$ cat src/rtl/uart_pkg.sv
// Shared UART definitions: FSM state encodings, bit-period calculation and frame size.
// Used by uart_tx and its bit timer.
package uart_pkg;

   localparam int DATA_BITS = 8;

   localparam logic [2:0] ST_IDLE   = 3'd0;
   localparam logic [2:0] ST_START  = 3'd1;
   localparam logic [2:0] ST_DATA   = 3'd2;
   localparam logic [2:0] ST_PARITY = 3'd3;
   localparam logic [2:0] ST_STOP   = 3'd4;

   // Clocks per bit, rounded to the nearest integer.
   function automatic int uart_div(input int clock, input int baud);
      return (clock + baud / 2) / baud;
   endfunction

endpackage

$ cat src/rtl/uart_tx_bittimer.sv
// Restartable bit-period counter: counts 0..DIV-1 while run is high and flags the last count.
// It holds at zero whenever run is low, so every frame starts on a fresh bit boundary.
module uart_tx_bittimer
   import uart_pkg::*;
#(
   parameter int DIV = uart_div(25000000, 9600)
) (
   input  logic clk,
   input  logic rst_n,
   input  logic run,
   input  logic restart,
   output logic tick
);

   localparam int CW = (DIV > 1) ? $clog2(DIV) : 1;
   localparam logic [CW-1:0] LAST = CW'(DIV - 1);

   logic [CW-1:0] cnt;

   always_ff @(posedge clk or negedge rst_n) begin
      if (!rst_n) begin
         cnt <= '0;
      end else if (restart || !run || cnt == LAST) begin
         cnt <= '0;
      end else begin
         cnt <= cnt + CW'(1);
      end
   end

   assign tick = run && (cnt == LAST);

endmodule

$ cat src/rtl/uart_tx.sv
// UART transmitter: one-entry holding register feeding an 8N1/8N2 serialiser, LSB first.
// Define UART_TX_PARITY_EN to insert an even-parity bit after the data bits.
module uart_tx
   import uart_pkg::*;
#(
   parameter int CLOCK     = 25000000,
   parameter int BAUD      = 9600,
   parameter int STOP_BITS = 1
) (
   input  logic       clk,
   input  logic       rst_n,
   input  logic [7:0] tx_byte,
   input  logic       tx_start,
   output logic       ready,
   output logic       busy,
   output logic       overrun,
   output logic       tx
);

   localparam int DIV = uart_div(CLOCK, BAUD);

   logic [2:0] state;
   logic [7:0] hold_data;
   logic       hold_valid;
   logic [7:0] shifter;
   logic [2:0] bit_idx;
   logic       stop_idx;
   logic       tick;
   logic       accept;
   logic       load;
   logic       stop_done;
`ifdef UART_TX_PARITY_EN
   logic       parity_bit;
`endif

   assign accept    = tx_start & ~hold_valid;
   assign stop_done = (STOP_BITS == 1) | stop_idx;
   // A queued byte enters the shifter from IDLE, or straight out of the last stop bit.
   assign load      = hold_valid & ((state == ST_IDLE) | ((state == ST_STOP) & tick & stop_done));

   uart_tx_bittimer #(.DIV(DIV)) u_bittimer (
      .clk     (clk),
      .rst_n   (rst_n),
      .run     (state != ST_IDLE),
      .restart (load),
      .tick    (tick)
   );

   always_ff @(posedge clk or negedge rst_n) begin
      if (!rst_n) begin
         hold_data  <= '0;
         hold_valid <= 1'b0;
         overrun    <= 1'b0;
      end else begin
         if (accept) begin
            hold_data <= tx_byte;
         end
         hold_valid <= accept | (hold_valid & ~load);
         overrun    <= tx_start & hold_valid;
      end
   end

   always_ff @(posedge clk or negedge rst_n) begin
      if (!rst_n) begin
         state    <= ST_IDLE;
         tx       <= 1'b1;
         shifter  <= '0;
         bit_idx  <= '0;
         stop_idx <= 1'b0;
`ifdef UART_TX_PARITY_EN
         parity_bit <= 1'b0;
`endif
      end else if (load) begin
         shifter  <= hold_data;
         tx       <= 1'b0;
         state    <= ST_START;
         bit_idx  <= '0;
         stop_idx <= 1'b0;
`ifdef UART_TX_PARITY_EN
         parity_bit <= ^hold_data;
`endif
      end else if (tick) begin
         case (state)
            ST_START: begin
               tx      <= shifter[0];
               shifter <= shifter >> 1;
               state   <= ST_DATA;
            end
            ST_DATA: begin
               if (bit_idx == 3'(DATA_BITS - 1)) begin
`ifdef UART_TX_PARITY_EN
                  tx    <= parity_bit;
                  state <= ST_PARITY;
`else
                  tx    <= 1'b1;
                  state <= ST_STOP;
`endif
               end else begin
                  tx      <= shifter[0];
                  shifter <= shifter >> 1;
                  bit_idx <= bit_idx + 3'd1;
               end
            end
`ifdef UART_TX_PARITY_EN
            ST_PARITY: begin
               tx    <= 1'b1;
               state <= ST_STOP;
            end
`endif
            ST_STOP: begin
               if (stop_done) begin
                  state <= ST_IDLE;
               end else begin
                  stop_idx <= 1'b1;
               end
            end
            default: state <= ST_IDLE;
         endcase
      end
   end

   assign ready = ~hold_valid;
   assign busy  = (state != ST_IDLE) | hold_valid;

endmodule

$ cat config.mk
export PLATFORM = ihp-sg13g2
export DESIGN_NAME = uart_tx
export DESIGN_NICKNAME = d
export VERILOG_FILES = /design/src/rtl/uart_pkg.sv /design/src/rtl/uart_tx_bittimer.sv /design/src/rtl/uart_tx.sv
export SDC_FILE = /design/constraint.sdc
export NUM_CORES = 1
export LEC_CHECK = 0
export BUFFER_PORTS_ARGS = -buffer_cell sg13g2_buf_4
export CAP_MARGIN = 10
export CORE_UTILIZATION = 40
export CTS_CLUSTER_SIZE = 5
export DETAILED_ROUTE_END_ITERATION = 7
export PLACE_DENSITY = 0.66
export SYNTH_ARGS = -nofsm -noshare
export SYNTH_HDL_FRONTEND = slang
export SYNTH_SLANG_ARGS = --single-unit
$ cat constraint.sdc
create_clock -name clk -period 1.5 [get_ports clk]
set_input_delay 0.225 -clock clk [delete_from_list [all_inputs] [get_ports clk]]
set_output_delay 0.225 -clock clk [all_outputs]
set_load 0.05 [all_outputs]
==> summary.md, run 1 <==
| Metric | Value |
|---|---|
| Final ANT Viol Nets | `0` |
| 1st-iter DRT viols | `63` |
| Row cnt | `23` |
| Root Driver | `buf_4` |
| Post-synth top area share | `0.566` |
| Die H | `125 µm` |
| Type of the worst min-delay path | `in2reg` |
| Synth area leaders | `dfrbpq_1, mux2_1, nor2_1` |
| Clk slew on worst S/H paths | `~40 ps` |
| Required time of the critical path | `1590 ps` |
| GPL Wtd Cong | `0.481` |
| Initial antenna violation count | `0` |
| Count leader, synth | `dfrbpq_1` |
| Slew HR | `0.865` |
| Die area | `15,500 µm²` |
| Metal4 usage | `0` |
| Ant. Diodes | `0` |
| Syn nets | `around 180` |
| Most frequent cells after synthesis | `dfrbpq_1, nor2_1, inv_1` |
| Well-tap cell count | `0` |
| LEAKAGE | `between 200 and 300 nW` |
| Gr busiest metal | `Metal2` |
| Clock latency on the worst-skew pair | `between 200 and 250 ps` |
| Synth area leader | `dfrbpq_1` |
| CTS Sinks | `37` |
| Total number of vias | `1,292` |
| Slew Viols, Final | `0` |
| Metal2 Usage GRT | `0.122` |
| Setup Skew | `2.33 ps` |
| Sequential share of the synthesized area | `0.566` |
| Hold WS | `178 ps` |
| Worst-path maximum fanout | `7` |
| Peak VDD IR | `~2.7 mV` |
| Drt drc | `0` |
| Hpwl dp | `3520 µm` |
| Crit path kind | `reg2reg` |
| Total global-route track usage | `0.0476` |
| Status | `completed` |
| Area growth from synthesis to layout | `11.9%` |
| Hold Fails Final Rpt | `0` |
| Via-to-Cell Ratio | `6.40` |
| Synth Instances | `168` |
| Mapped Area | `3200 µm²` |
| Fmax | `0.716 GHz` |
| Final #Nets | `212` |
| CP Capture Type | `flip-flop` |
| Worst Path Arrival | `1480 ps` |
| Tmin final | `between 1000 and 1500 ps` |
| Synthesis Warnings | `1` |
| Largest net degree at the start of global routing | `9` |
| MaxCap Viol Count | `0` |
| Avg WL per Cell | `23.7 µm` |
| Period Utilization, post-route | `0.931` |
| Vias in the first global route | `1,369` |
| Fillers | `about 450` |
| Ys flop type | `dfrbpq_1` |
| Worst-margin pin slew | `about 340 ps` |
| Post-CTS setup buffer count | `0` |
| Yosys cell types | `31` |
| CTS tree | `built` |
| Total core area | `7720 µm²` |
| Die X | `between 100 and 150 µm` |
| H-tree depth | `3` |
| Clock Tree Buf Depth | `2` |
| I/O pins | `15` |
| CTS-repair resized insts | `0` |
| Post-layout util | `0.465` |
| DRT Wirelength | `4780 µm` |
| Pwr Density | `roughly 520 nW/µm²` |
| Startpoint Class | `flip-flop` |
| #FFs+latches synth | `37` |
| Grt total ovfl | `0` |
| GR Util Metal3 | `0.0743` |
| First-pass GRT wire length | `slightly above 8000 µm` |
| IO Port Bufs | `14` |
| Share of layout cells above drive strength 1 | `0.153` |
| Setup TNS | `0 ps` |
| RSZ-0062 raised after global routing | `no` |
| CTS Hold Bufs | `0` |
| Drt pass-1 iters | `4` |
| Tot Pwr | `1.87 mW` |
| CTS buffer count | `9` |
| Final setup vio count | `0` |
| Starting Density | `0.415` |
| Synthesized area per cell | `19.1 µm²` |
| Max-fanout violation count | `0` |
## critical path: stages, from the launching register on
cell and delay, ps:
dfrbpq_1 230, or4_1 220, or4_1 330, a21oi_2 160, buf_1 150, nor2b_2 130
a221oi_1 40
## kinds of logic (layout without fill, tap and decap cells)
| logic type | after synthesis | in the layout | synth area share |
|---|---|---|---|
| multiplexers | 10 | 10 | 0.0566 |
| flip-flops | 37 | 37 | 0.566 |
| AND/OR/NAND/NOR | 71 | 71 | 0.212 |
| buffers and inverters | 19 | 53 | 0.0430 |
| XOR/XNOR | 11 | 11 | 0.0498 |
| AO/OA/AOI/OAI | 20 | 20 | 0.0725 |
## metrics by stage
| stage | cell area [µm²] | cells | setup slack [ps] |
|---|---|---|---|
| floorplan | 3200 | 168 | 320 |
| global placement | 3440 | 190 | 169 |
| detailed placement | 3440 | 190 | 119 |
| CTS | 3590 | 202 | 104 |
| global route | 3590 | 202 | 13.5 |
| finish | 3590 | 202 | 104 |
## area by class of cell
cell class,instances,area [µm²],share of cell area
clock buffers,9,131,0.0364
clock inverters,3,16.3,0.00455
inverters,14,76.2,0.0212
multi-input cells,112,1250,0.350
flip-flops and latches,37,1810,0.505
repair buffers,27,298,0.0830
## layout by cell type, fill, tap and decap left out, types with 3 or more instances in the layout
cell type	count
a221oi_1	7
xor2_1	8
nor2_1	21
nand3_1	6
dfrbpq_1	37
nor2b_2	3
a21oi_1	5
and4_1	3
mux2_1	10
o21ai_1	4
buf_1	13
nor2b_1	7
nand4_1	4
nand2_1	9
inv_1	17
buf_4	23
xnor2_1	3
nor3_2	3
nor3_1	4
## registers in the layout, summed over array words and instances (netlist names)
name / cells
shifter: 8
bit_idx: 3
state: 3
tx: 1
hold_data: 8
hold_valid: 1
overrun: 1
u_bittimer.cnt: 12
## layer usage
| metal | routed length (µm) | vias to the layer above | share of wire |
|---|---|---|---|
| Metal5 | 0 | - | 0 |
| Metal4 | 28 | 0 | 0.0059 |
| Metal3 | 2180 | 8 | 0.46 |
| Metal2 | 2570 | 605 | 0.54 |
| Metal1 | - | 679 | - |
## report_power, final
part / switching [mW] / internal, mW
Combinational: 0.0253 / 0.0328
Sequential: 0.0123 / 1.35
Clock: 0.221 / 0.225
Total: 0.259 / 1.61
## worst paths after layout
check / start / endpoint / slack (ps) / depth (start not counted)
min in group asynchronous: rst_n / u_bittimer.cnt[11] / 210 / 1
max in group asynchronous: rst_n / hold_valid / 880 / 3
worst min register to register: hold_data[5] / shifter[5] / 300 / 2
worst max register to register: u_bittimer.cnt[2] / shifter[6] / 100 / 6
worst min-delay path: tx_start / overrun / 180 / 3
worst max-delay path: u_bittimer.cnt[2] / shifter[6] / 100 / 6
No activity file was read; power rests on OpenSTA's default activity.
==> run 2, diff against run 1 <==
- GPL_TIMING_DRIVEN: default -> 0
==> summary.md, run 2 (synthesis gave the netlist of run 1 again) <==
| Metric | Value |
|---|---|
| Status | `completed` |
| Final #Nets | `215 (+1.4%)` |
| Sw frac | `0.139 (+0.000169)` |
| Via-to-Cell Ratio | `6.39 (-0.17%)` |
| Int Power | `1.61 mW (about the same)` |
| GPL Wtd Cong | `0.478 (-0.52%)` |
| CTS Hold Bufs | `0 (unchanged)` |
| RSZ-0062 raised after global routing | `no` |
| Post-route setup slack | `111 ps (+6.82 ps)` |
| Slowest CP cell | `dfrbpq_1` |
| Final setup vio count | `0 (unchanged)` |
| Required time of the critical path | `1580 ps (about the same)` |
| Max reg flops | `12 (unchanged)` |
| Fmax | `0.720 GHz (+0.49%)` |
| Top Registers | `u_bittimer.cnt: 12 flops, hold_data: 8 flops, shifter: 8 flops` |
| Hpwl dp | `3630 µm (+3.1%)` |
| Hold Fails Final Rpt | `0 (unchanged)` |
| Most common cell after layout, fill and taps aside | `dfrbpq_1` |
| Vias in the first global route | `1,390 (+1.5%)` |
| CTS tree | `built` |
| Worst-path maximum fanout | `8 (+1)` |
| Top reg by flops | `u_bittimer.cnt` |
| Pwr Density | `514 nW/µm² (-1.3%)` |
| Reg power frac | `0.730 (about the same)` |
| Well-tap cell count | `0 (unchanged)` |
| Psw | `0.259 mW (+0.13%)` |
| Clock Tree Buf Depth | `2 (unchanged)` |
| Total global-route track usage | `0.0499 (+0.00235)` |
| Crit path kind | `reg2reg` |
| CP Buf/Inv Count | `3 (+2)` |
| Drt drc | `0 (unchanged)` |
| Initial antenna violation count | `0 (unchanged)` |
| Setup Skew | `3.30 ps (+0.966 ps)` |
| Period Utilization, post-route | `0.926 (-0.00455)` |
| First-pass GRT wire length | `8530 µm (+5.3%)` |
| Multi-input gate area | `1250 µm² (unchanged)` |
| H-tree depth | `3 (unchanged)` |
| LEAKAGE | `272 nW (-0.94%)` |
| Peak VDD IR | `2.60 mV (-5.4%)` |
| Worst path cell trace | `or4_1, or4_1, buf_4, a21oi_2, buf_8, buf_2, nor2b_2, a221oi_1` |
| Share of layout cells above drive strength 1 | `0.171 (+0.0173)` |
| MaxCap Viol Count | `0 (unchanged)` |
| Worst path top cell family by delay | `simple AND/OR/NAND/NOR gates` |
| Tmin final | `1390 ps (-6.82 ps)` |
| Area growth from synthesis to layout | `13.5%` |
| Most frequent cells in the layout | `dfrbpq_1, buf_4, nor2_1, inv_1, buf_1` |
| IO Port Bufs | `14 (unchanged)` |
| DRT Wirelength | `5000 µm (+4.5%)` |
| Die X | `125 µm (unchanged)` |
| Final ANT Viol Nets | `0 (unchanged)` |
| Worst slack, placed | `-7.69 ps (-127 ps)` |
| CTS Sinks | `37 (unchanged)` |
| Max incr delay on CP | `240 ps (-90 ps)` |
| I/O pins | `15 (unchanged)` |
| Row cnt | `23 (unchanged)` |
| Clock latency on the worst-skew pair | `220 ps (about the same)` |
| Starting Density | `0.415 (unchanged)` |
| CP Capture Type | `flip-flop` |
| Avg WL per Cell | `24.4 µm (+3.0%)` |
| Crit-path most repeated cell | `or4_1` |
| Drt pass-1 iters | `4 (unchanged)` |
| Type of the worst min-delay path | `in2reg` |
| Fillers | `456 (+1.1%)` |
| Root Driver | `buf_4` |
| Largest net degree at the start of global routing | `9 (unchanged)` |
| Startpoint Class | `flip-flop` |
| Hold WS | `189 ps (+10.9 ps)` |
| Total number of vias | `1,309 (+1.3%)` |
| Worst Path Arrival | `1470 ps (about the same)` |
| Die area | `15,500 µm² (unchanged)` |
| Slew Viols, Final | `0 (unchanged)` |
| Grt total ovfl | `0 (unchanged)` |
| Tot Pwr | `1.87 mW (about the same)` |
| Post-layout util | `0.471 (+0.00634)` |
| Slew HR | `0.804 (-0.0607)` |
| Clk slew on worst S/H paths | `40 ps (about the same)` |
| Die H | `125 µm (unchanged)` |
| Max-fanout violation count | `0 (unchanged)` |
| Clk network pwr share | `0.238 (about the same)` |
| 1st-iter DRT viols | `35 (-44%)` |
| Total core area | `7720 µm² (unchanged)` |
| Reg area | `1810 µm² (unchanged)` |
| Worst-margin pin slew | `491 ps (+152 ps)` |
| Ant. Diodes | `0 (unchanged)` |
| CTS buffer count | `9 (unchanged)` |
| Comb power frac | `0.032 (about the same)` |
==> run 2: cell types whose count changed in the layout (fill, tap and decap cells not counted), sizes merged <==
cell | previous run | this run
buf | 36 | 39
==> run 2: final cells by class <==
type | instances | area share
sequential | 37 | 0.499
multi-input combinational | 112 | 0.345
timing repair buffer | 25 | 0.0783
clock buffer | 9 | 0.0359
inverter | 14 | 0.0210
buffer | 5 | 0.0170
clock inverter | 3 | 0.00449
==> run 2: per-stage QoR <==
stage          TNS (ps)  std cells  area (µm²)
3_5_place_dp      -21.1        192        3480
2_1_floorplan         0        168        3200
5_1_grt               0        205        3640
3_3_place_gp          0        182        3410
6_report              0        205        3640
4_1_cts               0        204        3630
==> run 2: worst paths after layout <==
check | to | slack, ps | cells after the start | start
setup / recovery | shifter[4] | 110 | 8 | u_bittimer.cnt[2]
hold / removal | hold_data[0] | 190 | 2 | tx_byte[0]
setup reg to reg | shifter[4] | 110 | 8 | u_bittimer.cnt[2]
hold reg to reg | shifter[6] | 300 | 2 | hold_data[6]
max in group asynchronous | hold_data[7] | 570 | 4 | rst_n
min in group asynchronous | tx | 360 | 2 | rst_n
==> run 2: power groups by stage <==
stage          sequential (mW)  clock [mW]  combinational, mW
3_3_place_gp              1.38           0             0.0539
4_1_cts                   1.36       0.457             0.0611
6_report                  1.36       0.446             0.0599
5_1_grt                   1.37       0.499             0.0666
3_5_place_dp              1.38           0             0.0605
2_1_floorplan             1.38           0             0.0221
==> run 2: timing repair <==
item                       in CTS  in global routing
setup endpoints to repair       3                  4
pin swaps                       0                  0
resized for setup               1                  0
setup buffers                   0                  1
==> run 2: metal layers <==
| metal | up-vias | wire (µm) | GRT usage |
|---|---|---|---|
| Metal4 | 4 | 115 | 0.000303 |
| Metal1 | 684 | - | - |
| Metal5 | - | 12 | 0 |
| Metal2 | 595 | 2740 | 0.132 |
| Metal3 | 26 | 2130 | 0.0745 |
==> run 3, diff against run 2 <==
- ABC_AREA: default -> 1
==> summary.md, run 3 <==
| Metric | Value |
|---|---|
| Status | `completed` |
| Worst-path maximum fanout | `8 (unchanged)` |
| Hold WS | `145 ps (-44.0 ps)` |
| Share of layout cells above drive strength 1 | `0.155 (-0.0154)` |
| Sequential share of the synthesized area | `0.568 (+0.00256)` |
| H-tree depth | `3 (unchanged)` |
| CTS Sinks | `37 (unchanged)` |
| Hold Fails Final Rpt | `0 (unchanged)` |
| Tmin final | `1380 ps (-13.4 ps)` |
| Int Power | `1.55 mW (-3.6%)` |
| Most common cell after layout, fill and taps aside | `nand2_1` |
| Worst Path Arrival | `1490 ps (+20 ps)` |
| DRT Wirelength | `4960 µm (-0.68%)` |
| Total number of vias | `1,378 (+5.3%)` |
| Startpoint Class | `flip-flop` |
| Sw frac | `0.142 (+0.00301)` |
| Clock Tree Buf Depth | `2 (unchanged)` |
| Drt drc | `0 (unchanged)` |
| CTS Hold Bufs | `0 (unchanged)` |
| Max reg flops | `12 (unchanged)` |
| Ys flop type | `dfrbpq_1` |
| CP Capture Type | `flip-flop` |
| #FFs+latches synth | `37 (unchanged)` |
| Period Utilization, post-route | `0.917 (-0.00895)` |
| Total global-route track usage | `0.0489 (-0.000971)` |
| Avg WL per Cell | `19.8 µm (-19%)` |
| Row cnt | `23 (unchanged)` |
| CTS buffer count | `9 (unchanged)` |
| Die H | `124 µm (-0.16%)` |
| Required time of the critical path | `1610 ps (+30 ps)` |
| Max incr delay on CP | `220 ps (-20 ps)` |
| Setup Skew | `7.13 ps (+3.83 ps)` |
| First-pass GRT wire length | `8280 µm (-3.0%)` |
| Syn nets | `221 (+23%)` |
| Comb power frac | `0.029 (-0.003)` |
| Clk slew on worst S/H paths | `40 ps (about the same)` |
| Placed Area | `3480 µm² (unchanged)` |
| Drt pass-1 iters | `4 (unchanged)` |
| 1st-iter DRT viols | `58 (+66%)` |
| Via-to-Cell Ratio | `5.49 (-14%)` |
| Initial antenna violation count | `0 (unchanged)` |
| Psw | `0.256 mW (-1.2%)` |
| Fmax | `0.727 GHz (+0.98%)` |
| Setup slack, reg-to-reg | `120 ps (about the same)` |
| Ant. Diodes | `0 (unchanged)` |
| Mapped Area | `3190 µm² (-0.45%)` |
| Area growth from synthesis to layout | `14.7%` |
| Worst slack, placed | `87.7 ps (+95.4 ps)` |
| Count leader, synth | `nand2_1` |
| Slew Viols, Final | `0 (unchanged)` |
| Top reg by flops | `u_bittimer.cnt` |
| Yosys cell types | `19 (-39%)` |
| Post-route setup slack | `124 ps (+13.4 ps)` |
| Worst-margin pin slew | `240 ps (-251 ps)` |
| Pwr Density | `494 nW/µm² (-3.9%)` |
| CTS tree | `built` |
| Hpwl dp | `3710 µm (+2.2%)` |
| IO Port Bufs | `14 (unchanged)` |
| Synth Instances | `210 (+25%)` |
| Crit-path most repeated cell | `nand2_2` |
| Synth area leader | `dfrbpq_1` |
| MaxCap Viol Count | `0 (unchanged)` |
| Clock latency on the worst-skew pair | `230 ps (about the same)` |
| Slowest CP cell | `dfrbpq_1` |
| Clk network pwr share | `0.249 (+0.011)` |
| Vias in the first global route | `1,399 (+0.65%)` |
| Max-fanout violation count | `0 (unchanged)` |
| Largest net degree at the start of global routing | `9 (unchanged)` |
| Grt total ovfl | `0 (unchanged)` |
| Final #Nets | `261 (+21%)` |
| I/O pins | `15 (unchanged)` |
| Starting Density | `0.413 (-0.00188)` |
| Finished Cell Area | `3660 µm² (+0.65%)` |
| Crit path kind | `reg2reg` |
| Synth area leaders | `dfrbpq_1, nand2_1, nor2_1` |
| Root Driver | `buf_4` |
| Most frequent cells after synthesis | `nand2_1, dfrbpq_1, inv_1` |
| Top Registers | `u_bittimer.cnt: 12 flops, hold_data: 8 flops, shifter: 8 flops` |
| Reg power frac | `0.723 (-0.007)` |
| Most frequent cells in the layout | `nand2_1, dfrbpq_1, inv_1, nor2_1, buf_4` |
| Final setup vio count | `0 (unchanged)` |
| Synthesis Warnings | `1 (unchanged)` |
| Slew HR | `0.904 (+0.100)` |
| Final ANT Viol Nets | `0 (unchanged)` |
| Synthesized area per cell | `15.2 µm² (-20%)` |
| GPL Wtd Cong | `0.483 (+1.0%)` |
| Total core area | `7720 µm² (unchanged)` |
| Well-tap cell count | `0 (unchanged)` |
| LEAKAGE | `268 nW (-1.3%)` |
| Die X | `124 µm (-0.16%)` |
| Die area | `15,500 µm² (-0.32%)` |
| Peak VDD IR | `6.06 mV (+130%)` |
| Type of the worst min-delay path | `in2reg` |
| Post-synth top area share | `0.568 (+0.00256)` |
| Worst path cell trace | `nand3_1, nor2_1, nand2_2, nand2_2, nand4_1, nand2_2, buf_2, nand2_2, buf_4, nand2_1, nand2_1` |
run 3: path summary, 6_finish.rpt:
check                                   from                 end  cells after the start
min in group asynchronous              rst_n            state[0]                      2
setup reg to reg           u_bittimer.cnt[0]          shifter[2]                     11
setup / recovery           u_bittimer.cnt[0]          shifter[2]                     11
hold / removal                      tx_start             overrun                      3
hold reg to reg                   hold_valid             overrun                      2
max in group asynchronous              rst_n  u_bittimer.cnt[11]                      4
run 3: power groups by stage:
stage               clock network (mW)  registers (mW)  logic [mW]
finish                           0.450            1.31      0.0518
global route                     0.502            1.31      0.0593
CTS                              0.461            1.31      0.0541
detailed placement                   0            1.32      0.0538
global placement                     0            1.32      0.0478
floorplan                            0            1.32      0.0141
run 3: timing repair:
| item | CTS | global route |
|---|---|---|
| gates resized for setup | 0 | 2 |
| setup buffers | 0 | 3 |
| endpoints found under the setup margin | 0 | 9 |
run 3: through the flow:
stage          TNS, ps  cells   util  total power, mW
3_3_place_gp         0    224  0.439             1.37
3_5_place_dp         0    236  0.451             1.38
5_1_grt          -58.1    251  0.474             1.87
2_1_floorplan        0    210      -             1.34
4_1_cts              0    248  0.470             1.82
6_report             0    251  0.474             1.81
run 3: worst max-delay path: cells and delay by family (launching register included):
kind | cells | cell delay [ps]
AND/OR/NAND/NOR | 9 | 820
flip-flops | 1 | 220
buffers and inverters | 2 | 230
run 3: kinds of logic after synthesis:
kind of cell / share of synthesized area
buffers and inverters: 0.0637
DFF: 0.568
AOI/OAI and AO/OA: 0.0597
and+or+nand+nor: 0.303
muxes: 0.00569
run 3: per-layer routing:
metal	wire length, µm	vias to the layer above	track usage	part of all wire
Metal5	0	-	0	0
Metal4	69	0	0	0.014
Metal3	2090	18	0.0746	0.42
Metal2	2800	582	0.128	0.56
Metal1	-	778	-	-
run 3: cell type report:
cell class                      instances  area (µm²)
Clock inverter                          3        16.3
Inverter                               30         165
Sequential cell                        37        1810
Clock buffer                            9         131
Multi-Input combinational cell        138        1170
Timing Repair Buffer                   29         323
Buffer                                  5        38.1
Fill cell                             473        4060
